**config.mk**
```make
export PLATFORM = ihp-sg13g2
export DESIGN_NAME = syncword_correlator
export DESIGN_NICKNAME = d
export VERILOG_FILES = /design/src/rtl/bb_pkg.sv /design/src/rtl/syncword_popcount.sv /design/src/rtl/syncword_correlator.sv
export SDC_FILE = /design/constraint.sdc
export NUM_CORES = 1
export LEC_CHECK = 0
export BUFFER_PORTS_ARGS = -buffer_cell sg13g2_buf_2
export CORE_ASPECT_RATIO = 1.75
export CORE_MARGIN = 35
export CORE_UTILIZATION = 53
export CTS_BUF_LIST = sg13g2_buf_4
export CTS_CLUSTER_SIZE = 8
export DETAILED_ROUTE_END_ITERATION = 8
export PLACE_DENSITY = 0.76
export SETUP_SLACK_MARGIN = 0.3
export SLEW_MARGIN = 20
export SYNTH_ARGS = -nofsm -noshare
export SYNTH_HDL_FRONTEND = slang
export SYNTH_SLANG_ARGS = --single-unit
```
**constraint.sdc**
```tcl
create_clock -name clk_6M -period 4.7 [get_ports clk_6M]
set_input_delay 0.47 -clock clk_6M [delete_from_list [all_inputs] [get_ports clk_6M]]
set_output_delay 0.47 -clock clk_6M [all_outputs]
set_load 0.01 [all_outputs]
```
**src/rtl/bb_pkg.sv**
```systemverilog
// Shared baseband definitions: access-code length, popcount width and the
// correlator state encoding.
package bb_pkg;

    localparam int SYNC_LEN = 64;
    localparam int POP_W    = 7;

    typedef enum logic [1:0] {
        IDLE   = 2'd0,
        SEARCH = 2'd1,
        FOUND  = 2'd2
    } corr_state_e;

endpackage

```
**src/rtl/syncword_popcount.sv**
```systemverilog
// Combinational count of set bits in the 64-bit mismatch vector
// (window XOR syncword); the result is 0..64 and fits in 7 bits.
module syncword_popcount
    import bb_pkg::*;
(
    input  logic [SYNC_LEN-1:0] data,
    output logic [POP_W-1:0]    count
);

    always_comb begin
        count = '0;
        for (int i = 0; i < SYNC_LEN; i++) begin
            count = count + POP_W'(data[i]);
        end
    end

endmodule

```
**src/rtl/syncword_correlator.sv**
```systemverilog
// Sliding 64-bit access-code correlator: shifts rxbit on each p_1us, registers the
// mismatch popcount one clk later and compares it against the threshold the clk after.
module syncword_correlator
    import bb_pkg::*;
(
    input  logic                clk_6M,
    input  logic                rst,
    input  logic                p_1us,
    input  logic                rxbit,
    input  logic                search_en,
    input  logic [63:0]         syncword,
    input  logic [5:0]          regi_corr_threshold,
    input  logic [9:0]          regi_search_win,
    output logic                rx_trailer_st_p,
    output logic                sync_found,
    output logic                sync_timeout_p,
    output logic [6:0]          corr_errors,
    output corr_state_e         state_dbg
);

    corr_state_e          state_q, state_d;
    logic [SYNC_LEN-1:0]  window_q;
    logic [6:0]           bit_cnt_q;
    logic [9:0]           us_cnt_q;
    logic                 shift_q;
    logic                 pop_vld_q;
    logic [POP_W-1:0]     pop_q;
    logic [POP_W-1:0]     pop_now;

    logic                 rx_q, rx_d;
    logic                 found_q, found_d;
    logic                 to_q, to_d;
    logic [6:0]           err_q, err_d;
    logic                 start;
    logic                 match;
    logic                 expire;

    syncword_popcount u_popcount (
        .data  (window_q ^ syncword),
        .count (pop_now)
    );

    // pop_vld_q marks the single clk in which pop_q reflects the newest shifted bit.
    assign match  = pop_vld_q && (bit_cnt_q == 7'(SYNC_LEN))
                    && (pop_q <= {1'b0, regi_corr_threshold});
    assign expire = pop_vld_q && (regi_search_win != 10'd0)
                    && (us_cnt_q >= regi_search_win);

    // Handshake: rx_trailer_st_p acts as a valid held high until the header stage
    // consumes it with p_1us as ready; it drops the clk after that coincidence.
    always_comb begin
        state_d = state_q;
        rx_d    = rx_q;
        found_d = found_q;
        to_d    = 1'b0;
        err_d   = err_q;
        start   = 1'b0;
        case (state_q)
            IDLE: begin
                if (search_en) begin
                    state_d = SEARCH;
                    start   = 1'b1;
                    err_d   = '0;
                end
            end
            SEARCH: begin
                if (!search_en) begin
                    state_d = IDLE;
                end else if (match) begin
                    state_d = FOUND;
                    rx_d    = 1'b1;
                    found_d = 1'b1;
                    err_d   = pop_q;
                end else if (expire) begin
                    state_d = IDLE;
                    to_d    = 1'b1;
                end
            end
            FOUND: begin
                if (!search_en) begin
                    state_d = IDLE;
                    rx_d    = 1'b0;
                    found_d = 1'b0;
                end else if (rx_q && p_1us) begin
                    rx_d = 1'b0;
                end
            end
            default: begin
                state_d = IDLE;
                rx_d    = 1'b0;
                found_d = 1'b0;
            end
        endcase
    end

    always_ff @(posedge clk_6M or posedge rst) begin
        if (rst) begin
            state_q <= IDLE;
            rx_q    <= 1'b0;
            found_q <= 1'b0;
            to_q    <= 1'b0;
            err_q   <= '0;
        end else begin
            state_q <= state_d;
            rx_q    <= rx_d;
            found_q <= found_d;
            to_q    <= to_d;
            err_q   <= err_d;
        end
    end

    always_ff @(posedge clk_6M or posedge rst) begin
        if (rst) begin
            window_q  <= '0;
            bit_cnt_q <= '0;
            us_cnt_q  <= '0;
            shift_q   <= 1'b0;
            pop_vld_q <= 1'b0;
            pop_q     <= '0;
        end else if (start) begin
            window_q  <= '0;
            bit_cnt_q <= '0;
            us_cnt_q  <= '0;
            shift_q   <= 1'b0;
            pop_vld_q <= 1'b0;
        end else begin
            shift_q   <= 1'b0;
            pop_vld_q <= shift_q;
            if (shift_q) begin
                pop_q <= pop_now;
            end
            if (state_q == SEARCH && search_en && p_1us) begin
                window_q <= {window_q[SYNC_LEN-2:0], rxbit};
                shift_q  <= 1'b1;
                us_cnt_q <= us_cnt_q + 10'd1;
                if (bit_cnt_q != 7'(SYNC_LEN)) begin
                    bit_cnt_q <= bit_cnt_q + 7'd1;
                end
            end
        end
    end

    assign rx_trailer_st_p = rx_q;
    assign sync_found      = found_q;
    assign sync_timeout_p  = to_q;
    assign corr_errors     = err_q;
    assign state_dbg       = state_q;

endmodule

```
**ihp-sg13g2_excerpts/config.mk**
```make
# From ihp-sg13g2/config.mk (excerpt)
# A value set with ?= is a default, which the design's own settings replace.
export DONT_USE_CELLS += \
sg13g2_lgcp_1 \
sg13g2_sighold \
sg13g2_slgcp_1 \
sg13g2_dfrbp_2
export MIN_ROUTING_LAYER    ?= Metal2
export MAX_ROUTING_LAYER    ?= Metal5
```
**ihp-sg13g2_excerpts/tech.lef**
```lef
# From ihp-sg13g2/lef/sg13g2_tech.lef (excerpt)
LAYER Metal2
  TYPE ROUTING ;
  DIRECTION VERTICAL ;
  PITCH 0.48 ;
  WIDTH 0.20 ;
END Metal2
LAYER Metal3
  TYPE ROUTING ;
  DIRECTION HORIZONTAL ;
  PITCH 0.42 ;
  WIDTH 0.20 ;
END Metal3
LAYER Metal4
  TYPE ROUTING ;
  DIRECTION VERTICAL ;
  PITCH 0.48 ;
  WIDTH 0.20 ;
END Metal4
LAYER Metal5
  TYPE ROUTING ;
  DIRECTION HORIZONTAL ;
  PITCH 0.42 ;
  WIDTH 0.20 ;
END Metal5
# From ihp-sg13g2/lef/sg13g2_stdcell.lef (excerpt)
SITE CoreSite
  CLASS CORE ;
  SIZE 0.48 BY 3.78 ;
END CoreSite
```
**ihp-sg13g2_excerpts/setRC.tcl**
```tcl
# From ihp-sg13g2/setRC.tcl (excerpt)
# kohm/um and pF/um, for estimates until the routed wires are extracted.
set_layer_rc -layer Metal2 -resistance 2.53519E-03 -capacitance 1.69121E-04
set_layer_rc -layer Metal3 -resistance 1.54329E-03 -capacitance 1.82832E-04
set_layer_rc -layer Metal4 -resistance 6.31424E-04 -capacitance 1.66454E-04
set_layer_rc -layer Metal5 -resistance 6.84051E-04 -capacitance 8.57431E-05
set_wire_rc -signal -resistance 2.07259E-03 -capacitance 1.73072E-04
set_wire_rc -clock -resistance 2.48603E-03 -capacitance 1.44812E-04
```
**ihp-sg13g2_excerpts/cells.lib**
```liberty
/* An excerpt, not the whole library; the values are those that the flow read. Cells: for some kinds
   of gate, the type with the most instances after synthesis (run 1). Some cells of the worst setup
   path after layout (run 1) are included. Some of that path's arcs have their delay table, in full.
   Of an arc's conditions, only those that set its delay on the path are kept. Further tables are
   examples, with their first few index points only. Everything else is left out. */
/* ihp-sg13g2/lib/sg13g2_stdcell_typ_1p20V_25C.lib */
library (sg13g2_stdcell_typ_1p20V_25C) {
  delay_model : table_lookup;
  capacitive_load_unit (1,pf);
  leakage_power_unit : "1pW";
  time_unit : "1ns";
  voltage_unit : "1V";
  input_threshold_pct_fall : 50;
  input_threshold_pct_rise : 50;
  nom_temperature : 25;
  nom_voltage : 1.2;
  output_threshold_pct_fall : 50;
  output_threshold_pct_rise : 50;
  slew_lower_threshold_pct_fall : 20;
  slew_lower_threshold_pct_rise : 20;
  slew_upper_threshold_pct_fall : 80;
  slew_upper_threshold_pct_rise : 80;
  operating_conditions (sg13g2_stdcell_typ_1p20V_25C) {
    process : 1;
    temperature : 25;
    voltage : 1.2;
  }
  power_lut_template (POWER_7x7ds1) {
    variable_1 : input_transition_time;
    variable_2 : total_output_net_capacitance;
  }
  lu_table_template (TIMING_DELAY_7x7ds1) {
    variable_1 : input_net_transition;
    variable_2 : total_output_net_capacitance;
  }
  cell (sg13g2_a21oi_1) {
    area : 9.072;
    cell_leakage_power : 114.477;
    pin (Y) {
      direction : "output";
      function : "!((A1*A2)+B1)";
    }
    pin (A1) {
      direction : "input";
      capacitance : 0.00301392;
    }
    pin (A2) {
      direction : "input";
      capacitance : 0.00304949;
    }
    pin (B1) {
      direction : "input";
      capacitance : 0.00287829;
    }
  }
  cell (sg13g2_a221oi_1) {
    area : 14.5152;
    pin (Y) {
      direction : "output";
      function : "!((A1*A2)+(B1*B2)+C1)";
      timing () {
        related_pin : "A2";
        timing_sense : negative_unate;
        timing_type : combinational;
        when : "(A1 * B1 * !B2 * !C1)";
        cell_rise (TIMING_DELAY_7x7ds1) {
          index_1 ("0.0186, 0.0966, 0.174, 0.3294, 0.6408, 1.263, 2.5074");
          index_2 ("0.001, 0.0234, 0.039, 0.0648, 0.108, 0.18, 0.3");
          values ( \
            "0.118621, 0.318279, 0.455509, 0.682144, 1.06126, 1.69295, 2.74547", \
            "0.148888, 0.349803, 0.48724, 0.714417, 1.09371, 1.72585, 2.77782", \
            "0.16945, 0.373222, 0.510878, 0.738071, 1.11769, 1.74922, 2.80309", \
            "0.200227, 0.415539, 0.554807, 0.782205, 1.16219, 1.79458, 2.84683", \
            "0.241427, 0.486626, 0.633852, 0.867223, 1.24912, 1.88153, 2.93511", \
            "0.2868, 0.592015, 0.759565, 1.01333, 1.41199, 2.05194, 3.10514", \
            "0.339234, 0.742133, 0.949066, 1.24206, 1.68704, 2.36914, 3.44898" \
          );
        }
      }
    }
    pin (A1) {
      direction : "input";
      capacitance : 0.00296655;
    }
    pin (A2) {
      direction : "input";
      capacitance : 0.00300247;
    }
    pin (B1) {
      direction : "input";
      capacitance : 0.00292453;
    }
    pin (B2) {
      direction : "input";
      capacitance : 0.00302059;
    }
    pin (C1) {
      direction : "input";
      capacitance : 0.0028559;
    }
  }
  cell (sg13g2_nand2_1) {
    area : 7.2576;
    cell_leakage_power : 81.2456;
    pin (Y) {
      direction : "output";
      function : "!(A*B)";
      internal_power () {
        related_pin : "B";
        rise_power (POWER_7x7ds1) {
          index_1 ("0.0186, 0.0966, 0.174");
          index_2 ("0.001, 0.0234, 0.039");
          values ( \
            "0.00191815, 0.00206323, 0.00203896", \
            "0.00176814, 0.00192937, 0.00193448", \
            "0.00188254, 0.00186873, 0.00190522" \
          );
        }
      }
    }
    pin (A) {
      direction : "input";
      capacitance : 0.00288593;
    }
    pin (B) {
      direction : "input";
      capacitance : 0.00297812;
    }
  }
  cell (sg13g2_nand3_1) {
    area : 9.072;
    pin (Y) {
      direction : "output";
      function : "!(A*B*C)";
      timing () {
        related_pin : "B";
        timing_sense : negative_unate;
        timing_type : combinational;
        cell_fall (TIMING_DELAY_7x7ds1) {
          index_1 ("0.0186, 0.0966, 0.174, 0.3294, 0.6408, 1.263, 2.5074");
          index_2 ("0.001, 0.0234, 0.039, 0.0648, 0.108, 0.18, 0.3");
          values ( \
            "0.0533148, 0.188643, 0.281644, 0.435409, 0.692412, 1.12095, 1.83511", \
            "0.0793009, 0.223065, 0.316535, 0.470481, 0.727995, 1.15692, 1.87092", \
            "0.0964369, 0.254611, 0.349713, 0.504202, 0.761771, 1.19054, 1.9057", \
            "0.119542, 0.308527, 0.411013, 0.569884, 0.82877, 1.25777, 1.97299", \
            "0.151558, 0.395689, 0.514605, 0.689952, 0.960926, 1.39386, 2.10871", \
            "0.19783, 0.52577, 0.675432, 0.886294, 1.19177, 1.65365, 2.38264", \
            "0.268195, 0.709684, 0.911292, 1.18024, 1.55747, 2.09096, 2.88425" \
          );
        }
      }
    }
    pin (A) {
      direction : "input";
      capacitance : 0.00287977;
    }
    pin (B) {
      direction : "input";
      capacitance : 0.00300949;
    }
    pin (C) {
      direction : "input";
      capacitance : 0.00297917;
    }
  }
  cell (sg13g2_xnor2_1) {
    area : 14.5152;
    cell_leakage_power : 194.767;
    pin (Y) {
      direction : "output";
      function : "!(A^B)";
      timing () {
        related_pin : "A";
        timing_sense : non_unate;
        timing_type : combinational;
        cell_rise (TIMING_DELAY_7x7ds1) {
          index_1 ("0.0186, 0.0966, 0.174, 0.3294, 0.6408, 1.263, 2.5074");
          index_2 ("0.001, 0.0234, 0.039, 0.0648, 0.108, 0.18, 0.3");
          values ( \
            "0.0543961, 0.186415, 0.276347, 0.425112, 0.673708, 1.0878, 1.77715", \
            "0.0819378, 0.218583, 0.308879, 0.457737, 0.706543, 1.12047, 1.81123", \
            "0.0990472, 0.246367, 0.337443, 0.486359, 0.735361, 1.15033, 1.8393", \
            "0.12188, 0.295512, 0.392438, 0.544284, 0.793939, 1.20834, 1.89846", \
            "0.150674, 0.374493, 0.486539, 0.652652, 0.911142, 1.32857, 2.01918", \
            "0.186094, 0.487448, 0.627663, 0.825129, 1.11529, 1.55645, 2.25615", \
            "0.232454, 0.638056, 0.827124, 1.08221, 1.43543, 1.94333, 2.70026" \
          );
        }
      }
      internal_power () {
        related_pin : "B";
        rise_power (POWER_7x7ds1) {
          index_1 ("0.0186, 0.0966, 0.174");
          index_2 ("0.001, 0.0234, 0.039");
          values ( \
            "0.00795466, 0.0079216, 0.00774113", \
            "0.00761747, 0.00777512, 0.00773681", \
            "0.00762305, 0.00778906, 0.00773407" \
          );
        }
      }
    }
    pin (A) {
      direction : "input";
      capacitance : 0.00562179;
    }
    pin (B) {
      direction : "input";
      capacitance : 0.00508831;
    }
  }
}
```
* Word-level counts from Yosys, hierarchy flattened *
Index checks and enable logic that the tools add are counted.
Widths: inputs -> output; s select.

word-level totals
  bits of input ports = 85
  logic and storage cells = 142
  output and inout bits = 12
  register bits = 102

operators by class
  add/subtract/negate cells = 65
  bitwise logic cells = 3
  reductions and logical operators = 18
  muxes and demuxes = 33
  equal/unequal tests = 10
  magnitude comparators = 2

operators with widths
  operator               number
  $add 7x1->7            62
  $mux 64                2
  $xor 64x64->64         1
  $mux 7                 6
  $mux 10                2
  $mux 1                 14
  $pmux 7 s2             1
  $reduce_and 4->1       3
  $add 10x1->10 const B  1
  $ge 10x10->1           1
  $mux 2                 5
  $reduce_bool 10->1     1
  $ne 2x2->1 const B     4
  $add 7x1->7 const B    1
  $eq 7x7->1 const B     1
  $le 7x6->1             1
  $logic_and 1x1->1      7
  $ne 7x7->1 const B     1
  $pmux 1 s3             2
  $pmux 2 s3             1
  $reduce_bool 2->1      3
  $ne 4x4->1 const B     1
  $reduce_and 2->1       2
  $ne 3x3->1 const B     1
  6 further kinds        7

* Longest topological paths before layout *
Gate-level depths: netlist (run 1).

  depth in word-level cells = 64
  depth in mapped cells = 21
  mapped depth without buffers = 18

* By module *
A second synthesis (run 1) with hierarchy kept.

second synthesis, totals
  cells, all modules = 1,080
  area, all modules = 14,839.6 µm²

by module, submodules not included
  module               cells an instance  area each (µm²)  times used  sequential area each (µm²)
  syncword_correlator  567                9,472.9          1           4,996.9
  syncword_popcount    513                5,366.7          1           0.0

* Worst setup path before layout (run 1) *
OpenSTA, ideal clock, no wires.

  path kind = input port to flip-flop
  start point = in syncword[54]
  end point = reg pop_q[4]
  slack = 1,387 ps
  required time = 4,574 ps
  library setup time = 126 ps
  buffers on the path = 1
  data arrival time = 3,187 ps
  cell stages on the path = 19
  cells stage by stage = xnor2_1 -> xnor2_1 -> xnor2_1 -> mux2_1 -> nor4_1 -> xor2_1 -> xnor2_1 -> nand2_1 -> a21oi_1 -> xnor2_1 -> xor2_1 -> mux2_1 -> nand3_1 -> a221oi_1 -> buf_2 -> nand2_1 -> a221oi_1 -> a21o_1 -> nand3_1

between the ends
  word-level cells in the longest chain between the ends = 11

RTL lines
  item                       RTL line                    source
  start: declaration         syncword_correlator.sv:11   input logic [63:0] syncword,
  $xor 64x64->64             syncword_correlator.sv:39   .data (window_q ^ syncword),
  $add 7x1->7 (10 in a row)  syncword_popcount.sv:13     count = count + POP_W'(data[i]);
  end signal: assignment     syncword_correlator.sv:130  pop_q <= pop_now;
  end: declaration           syncword_correlator.sv:27   logic [POP_W-1:0] pop_q;

No other way between the ends.
A chain may end at the register's enable or synchronous reset.

* Final worst setup path (run 1) *
  start point = reg window_q[1]
  end point = reg pop_q[5]

between the ends
  word-level cells in the longest chain between the ends = 64

RTL lines
  item                       RTL line                    source
  start: declaration         syncword_correlator.sv:22   logic [SYNC_LEN-1:0] window_q;
  start signal: assignment   syncword_correlator.sv:133  window_q <= {window_q[SYNC_LEN-2:0], rxbit};
  $xor 64x64->64             syncword_correlator.sv:39
  $add 1x1->2                syncword_popcount.sv:13
  $add 7x1->7 (62 in a row)  syncword_popcount.sv:13

No other way between the ends.

* Use of the excerpt's cells after synthesis (run 1) *
cells by type
  cell type                      number  area of all instances (µm²)
  nand2_1                        190     1,378.9
  xnor2_1                        146     2,119.2
  a21oi_1                        110     997.9
  nand3_1                        31      281.2
  a221oi_1                       12      174.2
  types not in the excerpt (23)  538     9,220.4
  total                          1,027   14,171.9

* Worst setup path after layout (run 1), arc by arc *
Extracted parasitics: loads include the wires, and delays are computed at the effective capacitance, not at the whole load.

launch
  path kind = flip-flop to flip-flop
  launch clock arrival = 0.2923 ns

arc by arc
  cell type  arc       edge in and out  input wire delay (ns)  slew at the input (ns)  fanout  load (pF)  cell delay (ns)  output arrival (ns)
  dfrbpq_1   CLK to Q  rise to rise     0.0000                 0.0508                  4       0.0211     0.2305           0.5228
  xor2_1     A to X    rise to rise     0.0002                 0.0929                  3       0.0190     0.2136           0.7366
  xnor2_1    B to Y    rise to rise     0.0002                 0.1802                  4       0.0168     0.2058           0.9425
  xnor2_1    A to Y    rise to rise     0.0001                 0.1805                  3       0.0137     0.1843           1.1270
  xnor2_1    B to Y    rise to rise     0.0001                 0.1493                  1       0.0069     0.1330           1.2600
  xnor2_1    B to Y    rise to rise     0.0001                 0.1092                  3       0.0195     0.1964           1.4565
  xnor2_1    A to Y    rise to rise     0.0004                 0.2090                  4       0.0209     0.2402           1.6970
  xnor2_1    A to Y    rise to rise     0.0001                 0.2098                  7       0.0304     0.2987           1.9959
  xnor2_1    A to Y    rise to fall     0.0002                 0.2789                  2       0.0106     0.1710           2.1670
  a21oi_1    A1 to Y   fall to rise     0.0001                 0.1052                  3       0.0116     0.1404           2.3076
  xnor2_1    B to Y    rise to rise     0.0000                 0.1212                  1       0.0065     0.1241           2.4317
  xor2_1     B to X    rise to rise     0.0001                 0.0955                  3       0.0198     0.2149           2.6467
  mux2_1     S to X    rise to rise     0.0002                 0.1898                  2       0.0087     0.1648           2.8117
  nand3_1    B to Y    rise to fall     0.0001                 0.0523                  1       0.0050     0.0894           2.9011
  a221oi_1   A2 to Y   fall to rise     0.0001                 0.0683                  5       0.0257     0.3584           3.2596
  nor2_2     A to Y    rise to fall     0.0002                 0.3728                  4       0.0154     0.1390           3.3988
  a221oi_1   A2 to Y   fall to rise     0.0001                 0.0962                  3       0.0139     0.2644           3.6634
  a21o_1     A1 to X   rise to rise     0.0002                 0.2342                  1       0.0051     0.1698           3.8334
  a221oi_1   B1 to Y   rise to fall     0.0000                 0.0408                  1       0.0024     0.0607           3.8941

at the end point
  data arrival time = 3.8941 ns
  required time = 4.8692 ns
  slack = 0.9751 ns

==> summary.txt, run 1 <==
die area - 55400 sq um
grt Metal3 use - 9.86%
slew margin rel. - 82.3%
I/O Buffers - 96
layer carrying the most global-route usage - Metal2
worst hold path type - reg2reg
row count - 56
vias in the first global route - 6771
Crit. End Element - register
pin count of the biggest net entering global routing - 17
Distinct cells, synth - 28
RSZ-0062 raised after global routing - false
worst path required time - 4870 ps
Initial Utilization - 54.3%
Core Region - 26100 sq um
clk slew on worst S/H paths - 50 ps
initial antenna violation count - 0
Routed wire per std cell - 25.0 um
DP Area - 15100 sq um
n_taps - 0
Worst EP arrival - 3890 ps
min Tclk post-route - 3720 ps
crit path launch type - register
worst r2r path cells - 18
Setup CP Type - reg2reg
ANT nets after route - 0
latest clock arrival within the worst-skew pair - 300 ps
via count - 7099
drt total wl - 28.9 mm
CTS max path bufs - 2
Post-CTS Hold Fix Bufs - 0
CTS resizes - 0
Synth Register Bits - 102
ant diodes - 0
endpoints failing setup - 0
Final period util - 79.3%
Syn Nets - 1112
Synth Cell Area - 14200 sq um
DP HPWL - 24.1 mm
# DRC - 0
Worst Skew - 9.47 ps
GPL Wtd Cong - 0.515
Syn-to-layout area delta - 8.46%
TritonCTS clock tree - done
All-Layer GR Usage - 7.00%
Vias/cell - 6.15
max-slew violations - 0
final net count - 1231
power per standard cell area - 298 nW/um^2
Max Cap Viol - 0
GRT Metal2 Usage - 18.8%
Syn Inst Count - 1027
grt ovf - 0
Design Area, Final - 15400 sq um
first-pass GRT wire length - 44.8 mm
Metal4 usage - 0.205%
First DRT Iteration DRCs - 418
die height - 286 um
CTS sink count - 102
Seq/Total Area, Yosys - 35.3%
IO Count - 97
crit-path max FO - 7
CTS Buf Count - 17
Post-CTS Setup Repair Bufs - 0
Fin. Hold Viols - 0
DR pass1 iterations - 4
max-fanout violation count - 1
failing checks - max-fanout violations
status - finished with violations
Fmax - 268 MHz
Yosys warning count - 1
Leak - 728 nW
Post-synth top flop - dfrbpq_1
share of layout cells above drive strength 1 - 10.1%
WHS - 284 ps
Setup TNS Final - 0 ps
peak supply drop - 19200 uV
Least-Margin Pin Slew - 445 ps
hold depth - 1
H-tree depth - 4
syn avg cell area - 13.8 sq um
die width - 194 um
final core utilization - 58.9%
Root Driver - buf_4
-- placed cells by master (no fill, tap or decap) --
cell type	count
a21o_1	24
a21oi_1	110
a221oi_1	12
a22oi_1	9
and2_1	17
and3_1	5
and4_1	2
buf_1	52
buf_2	96
buf_4	17
dfrbpq_1	102
inv_1	43
mux2_1	10
nand2_1	190
nand2b_1	9
nand3_1	31
nand3b_1	3
nand4_1	10
nor2_1	78
nor2_2	3
nor2b_1	14
nor3_1	18
nor4_1	17
o21ai_1	60
or2_1	15
or3_1	3
or4_1	3
xnor2_1	146
xor2_1	55
-- state kept, by name (all words and copies together) (netlist names), 2 cells and up --
signal	cells
pop_q	7
bit_cnt_q	7
window_q	64
corr_errors	7
state_dbg	2
us_cnt_q	10
-- area by class of cell --
cell class | instances | area (sq um)
fillers | 1498 | 10700
multi-input cells | 844 | 8650
flip-flops and latches | 102 | 5000
repair buffers | 148 | 1250
clock buffers | 17 | 247
inverters | 33 | 180
clock inverters | 10 | 54.4
-- where the power goes --
group	internal, mW	total, mW	switching [mW]
registers	1.22	1.24	0.0199
clock network	0.139	0.342	0.203
logic	1.27	3.00	1.73
total	2.63	4.59	1.95
-- final timing paths --
kind	from	end	slack [ps]
setup / recovery	window_q[1]	pop_q[5]	980
hold / removal	corr_errors[6]	corr_errors[6]	280
setup reg to reg	window_q[1]	pop_q[5]	980
hold reg to reg	corr_errors[6]	corr_errors[6]	280
max in group asynchronous	rst	window_q[10]	3080
min in group asynchronous	rst	window_q[63]	490
-- cell families (layout without fill, tap and decap cells) --
| logic type | Yosys count | count (layout) | synth area share [%] |
|---|---|---|---|
| buffers and inverters | 81 | 208 | 3.74 |
| muxes | 10 | 10 | 1.28 |
| and+or+nand+nor | 418 | 418 | 24.2 |
| xor gates and xnor gates | 201 | 201 | 20.6 |
| DFF | 102 | 102 | 35.3 |
| AOI/OAI and AO/OA | 215 | 215 | 15.0 |
-- synthesized netlist by cell type (all sizes together) (12+ instances only) --
cell	number	area share, %
nand3	31	2.0
or2	15	0.96
and2	17	1.1
xor2	55	5.6
o21ai	60	3.8
xnor2	146	15
nor4	17	1.3
nor2b	14	0.90
buf	48	2.5
nor2	81	4.2
inv	33	1.3
dfrbpq	102	35
a21oi	110	7.0
a221oi	12	1.2
a21o	24	2.2
nor3	18	1.2
nand2	190	9.7
-- layer usage --
layer	wire length, um	part of all wire, %
Metal5	0	0
Metal2	16100	56
Metal4	1170	4.0
Metal3	11600	40
-- worst max-delay path: stages, from the launching register on --
cell and delay [ps]:
dfrbpq_1 230, xor2_1 210, xnor2_1 210, xnor2_1 180, xnor2_1 130, xnor2_1 200, xnor2_1 240, xnor2_1 300
xnor2_1 170, a21oi_1 140, xnor2_1 120, xor2_1 210, mux2_1 160, nand3_1 90, a221oi_1 360, nor2_2 140
a221oi_1 260, a21o_1 170, a221oi_1 60
-- through the flow --
stage                     setup WS, ps  power, mW  cells
final                              975       4.59   1154
after global routing               488       4.97   1154
after CTS                         1020       4.57   1154
after detailed placement           739       4.23   1127
after global placement             861       4.17   1127
after floorplan                   1390       3.74   1027
(Power assumes the default switching activity.)
==> run 2: changes to the inputs <==
==> constraint.sdc (replaced) <==
create_clock -name clk_6M -period 3.6 [get_ports clk_6M]
set_input_delay 0.36 -clock clk_6M [delete_from_list [all_inputs] [get_ports clk_6M]]
set_output_delay 0.36 -clock clk_6M [all_outputs]
set_load 0.01 [all_outputs]
==> run 2 against run 1 <==
The run still ends with max-fanout violations unresolved. Hold slack got worse by 63 ps. Critical endpoint is now pop_q[6]. Clock skew decreased by 2.2 ps. Count of clock-buffer cells in the layout unchanged. Highest routed layer is now Metal5. Via count grew 4.9%. Die area unchanged. Utilization is 2.9 points higher. Non-clock buffer count is 79 higher.
==> summary.txt, run 2 (same netlist as run 1, synthesis figures left out) <==
status - finished with violations
failing checks - max-fanout violations
I/O Buffers - 96
die width - 194 um
# DRC - 0
DR pass1 iterations - 5
H-tree depth - 4
Initial Utilization - 54.3%
Layout fillers - 1457
worst hold path type - in2reg
Routed wire per std cell - 24.6 um
crit-path max FO - 4
crit path launch type - register
worst r2r path cells - 23
n_taps - 0
slew margin rel. - 84.1%
CTS sink count - 102
grt ovf - 0
Top Registers - window_q (64), us_cnt_q (10)
share of layout cells above drive strength 1 - 12.3%
Max Cap Viol - 0
Min-Delay Startpoint - search_en
final net count - 1310
die area - 55400 sq um
Final period util - 93.0%
most frequent cells in the layout - 187 x nand2_1, 146 x xnor2_1, 113 x buf_1, 112 x buf_2, 105 x a21oi_1
latest clock arrival within the worst-skew pair - 300 ps
row count - 56
Setup CP Type - reg2reg
Vias/cell - 6.04
layer carrying the most global-route usage - Metal2
Fmax - 299 MHz
max-fanout violation count - 1
ANT nets after route - 0
Metal4 usage - 0.236%
clk slew on worst S/H paths - 60 ps
max reg flops - 64
CTS max path bufs - 2
DP HPWL - 24.4 mm
First DRT Iteration DRCs - 495
Least-Margin Pin Slew - 399 ps
first-pass GRT wire length - 45.5 mm
Worst Skew - 7.22 ps
R2R Path Start - window_q[54]
initial antenna violation count - 0
TritonCTS clock tree - done
drt total wl - 30.4 mm
GRT Metal2 Usage - 19.2%
reg2reg end - pop_q[6]
most flop-heavy register - window_q
CTS Buf Count - 17
ant diodes - 0
WHS - 222 ps
WHS Endpoint - state_dbg[1]
Syn-to-layout area delta - 13.8%
endpoints failing setup - 0
dpl cells - 1140
pin count of the biggest net entering global routing - 17
All-Layer GR Usage - 7.09%
grt Metal3 use - 9.91%
Root Driver - buf_4
Finished Layout Cells - 1233
Core Region - 26100 sq um
Crit. End Element - register
min Tclk post-route - 3350 ps
max-slew violations - 0
vias in the first global route - 6855
Worst EP arrival - 3540 ps
leading cell type in the layout, fill and taps excluded - nand2_1
worst path required time - 3790 ps
GPL Wtd Cong - 0.518
RSZ-0062 raised after global routing - true
Post-CTS Hold Fix Bufs - 0
FF-to-FF setup slack - 250 ps
die height - 286 um
IO Count - 97
hold depth - 2
Fin. Hold Viols - 0
final core utilization - 61.8%
via count - 7450
run 2: worst max-delay path by stage:
stage,startpoint,end,slack (ps),cells past startpoint
floorplan,syncword[54],pop_q[4],400,19
global placement,syncword[54],pop_q[5],30,19
detailed placement,syncword[56],pop_q[4],-100,19
CTS,window_q[10],pop_q[6],300,18
global route,window_q[56],pop_q[6],30,24
finish,window_q[54],pop_q[6],250,23
run 2: per-stage QoR:
stage | area (sq um) | TNS (ps) | setup slack [ps]
3_3_place_gp | 15200 | 0 | 31.9
5_1_grt | 16100 | 0 | 32.9
6_report | 16100 | 0 | 252
3_5_place_dp | 15200 | -181 | -95.1
2_1_floorplan | 14200 | 0 | 397
4_1_cts | 15600 | 0 | 302
run 2: area by class of cell:
type | instances | area (sq um) | area share, %
inverter | 33 | 180 | 1.11
sequential | 102 | 5000 | 31.0
clock inverter | 10 | 54.4 | 0.337
timing repair buffer | 227 | 1880 | 11.7
clock buffer | 17 | 247 | 1.53
multi-input combinational | 844 | 8770 | 54.3
run 2: critical path, stage by stage (launching register included):
cell	delay, ps
dfrbpq_2	210
xnor2_1	130
xnor2_1	160
xor2_1	200
buf_1	120
mux2_1	170
nor4_2	160
xor2_1	170
buf_8	110
buf_1	70
a21oi_1	80
nor2_1	190
xnor2_1	150
xor2_1	200
mux2_1	220
nand3_1	50
a221oi_1	80
buf_2	110
buf_2	90
buf_1	70
buf_2	70
nand3b_1	130
nor4_2	180
a21o_1	100
run 2: what timing repair did:
action / 4_1_cts / 5_1_grt
endpoints found under the setup margin: 4 / 5
gates resized for setup: 1 / 23
pin swaps: 13 / 59
setup buffers: 13 / 53
run 2: routing by layer:
layer   vias up  share of wire [%]  wire length, um
Metal4        3                5.3             1610
Metal2     3327                 55            16800
Metal1     3913                  -                -
Metal5        -               0.12               35
Metal3      207                 39            11900
Power of run 2 is not shown: default switching activity piles up to over one toggle a cycle in this logic, so the estimate is an artifact.
==> run 3: changes to the inputs <==
--- a/config.mk
+++ b/config.mk
@@ -5,14 +5,14 @@
 export SDC_FILE = /design/constraint.sdc
 export NUM_CORES = 1
 export LEC_CHECK = 0
-export BUFFER_PORTS_ARGS = -buffer_cell sg13g2_buf_2
 export CORE_ASPECT_RATIO = 1.75
 export CORE_MARGIN = 35
 export CORE_UTILIZATION = 53
 export CTS_BUF_LIST = sg13g2_buf_4
 export CTS_CLUSTER_SIZE = 8
 export DETAILED_ROUTE_END_ITERATION = 8
-export PLACE_DENSITY = 0.76
+export DONT_BUFFER_PORTS = 1
+export PLACE_DENSITY = 0.72
 export SETUP_SLACK_MARGIN = 0.3
 export SLEW_MARGIN = 20
 export SYNTH_ARGS = -nofsm -noshare
==> run 3 against run 2 <==
The flow still finishes with violations (max-fanout violations). Setup slack better by 65 ps. Critical path depth down 3. Clock skew up 2.6 ps. Hold slack worse by 78 ps. Utilization down 3.6 points. Cell area down 5.9%. Flip-flop and latch count unchanged. Critical path type unchanged.
==> summary.txt, run 3 (same netlist as run 1, synthesis figures left out) <==
status - finished with violations
failing checks - max-fanout violations
drt total wl - 29.9 mm
DP HPWL - 23.9 mm
Fin. Hold Viols - 0
die height - 286 um
ant diodes - 0
top layer in use - Metal4
First DRT Iteration DRCs - 503
final net count - 1208
Fmax - 305 MHz
ANT nets after route - 0
leading cell type in the layout, fill and taps excluded - nand2_1
Routed wire per std cell - 26.4 um
most frequent cells in the layout - 188 x nand2_1, 146 x xnor2_1, 105 x buf_1, 104 x a21oi_1, 98 x dfrbpq_1
Crit. End Element - register
row count - 56
Initial Utilization - 54.3%
WHS Endpoint - state_dbg[1]
I/O Buffers - 0
Core Region - 26100 sq um
worst hold path type - in2reg
Finished Layout Cells - 1131
# DRC - 0
Worst Skew - 9.81 ps
Worst EP arrival - 3440 ps
crit-path max FO - 4
n_taps - 0
FF-to-FF setup slack - 320 ps
hold depth - 1
max reg flops - 64
max-fanout violation count - 1
vias in the first global route - 6594
Top Registers - window_q (64), us_cnt_q (10)
clk slew on worst S/H paths - 50 ps
Layout fillers - 1485
die width - 194 um
dpl cells - 1036
share of layout cells above drive strength 1 - 5.13%
H-tree depth - 4
Vias/cell - 6.25
Final period util - 91.2%
Setup TNS Final - 0 ps
initial antenna violation count - 0
IO Count - 97
endpoints failing setup - 0
CTS sink count - 102
most flop-heavy register - window_q
Reg area - 5000 sq um
reg2reg end - pop_q[5]
slew margin rel. - 84.8%
Post-CTS Hold Fix Bufs - 0
grt ovf - 0
routed length on Metal2 - 16.6 mm
die area - 55400 sq um
min Tclk post-route - 3280 ps
CTS max path bufs - 2
R2R Path Start - window_q[34]
Syn-to-layout area delta - 7.14%
Min-Delay Startpoint - search_en
Max Cap Viol - 0
worst path required time - 3760 ps
pin count of the biggest net entering global routing - 17
first-pass GRT wire length - 44.6 mm
Metal3 wire len - 11.8 mm
CTS Buf Count - 17
TritonCTS clock tree - done
Least-Margin Pin Slew - 382 ps
Setup CP Type - reg2reg
max-slew violations - 0
via count - 7072
Root Driver - buf_4
RSZ-0062 raised after global routing - true
crit path launch type - register
All-Layer GR Usage - 7.03%
Routed Metal4 length - 1.43 mm
worst r2r path cells - 20
DR pass1 iterations - 5
latest clock arrival within the worst-skew pair - 300 ps
Multi-input gate area - 8740 sq um
GPL Wtd Cong - 0.519
[run 3: changes by cell type in the layout (fill, tap and decap cells not counted), moves of 2 or more]
| cell | change |
|---|---|
| buf_1 | -8 |
| buf_2 | -93 |
| nor4_2 | -2 |
| dfrbpq_1 | -2 |
| nor4_1 | +2 |
| dfrbpq_2 | +2 |
[run 3: per-layer routing]
| metal | track usage [%] | vias to the layer above |
|---|---|---|
| Metal5 | 0 | - |
| Metal4 | 0.307 | 0 |
| Metal3 | 9.94 | 202 |
| Metal2 | 18.8 | 3156 |
| Metal1 | - | 3714 |
[run 3: per-stage QoR]
step | utilization, % | instance area [sq um] | setup WS, ps | hold WS (ps)
global route | 58.2 | 15200 | 67.1 | 99.4
floorplan | - | 14200 | 397 | 273
finish | 58.2 | 15200 | 317 | 143
global placement | 54.5 | 14200 | 71.7 | 294
CTS | 56.3 | 14700 | 286 | 120
detailed placement | 54.5 | 14200 | -60.7 | 291
[run 3: how the worst max path moves through the flow]
stage	cells after the start	start	slack, ps	endpoint
final	20	window_q[34]	320	pop_q[5]
after global routing	20	window_q[28]	70	pop_q[5]
after CTS	19	window_q[34]	290	pop_q[5]
after detailed placement	18	syncword[54]	-60	pop_q[5]
after global placement	18	syncword[54]	70	pop_q[5]
after floorplan	19	syncword[54]	400	pop_q[4]
[run 3: cell type report]
class | instances | area share [%]
clock inverters | 10 | 0.358
multi-input cells | 844 | 57.6
repair buffers | 125 | 6.31
flip-flops and latches | 102 | 33.0
clock buffers | 17 | 1.63
inverters | 33 | 1.18
[run 3: what timing repair did]
| item | in CTS | in global routing |
|---|---|---|
| gates resized for setup | 1 | 22 |
| setup endpoints to repair | 5 | 5 |
| pin swaps | 19 | 62 |
| setup buffers | 21 | 47 |
[run 3: worst max-delay path, cell delays in order, from the launching register on]
cell,delay (ps)
dfrbpq_2,220
xnor2_1,150
xnor2_1,150
xor2_1,150
xnor2_1,190
buf_1,120
nand2_1,60
a21oi_1,160
xnor2_1,130
xnor2_1,190
xor2_1,210
xor2_1,230
a21oi_2,120
xnor2_1,120
xnor2_1,120
xnor2_1,200
buf_1,120
nor2_1,30
a221oi_1,210
xnor2_1,100
a221oi_1,140
Power of run 3 is left out for the same reason.
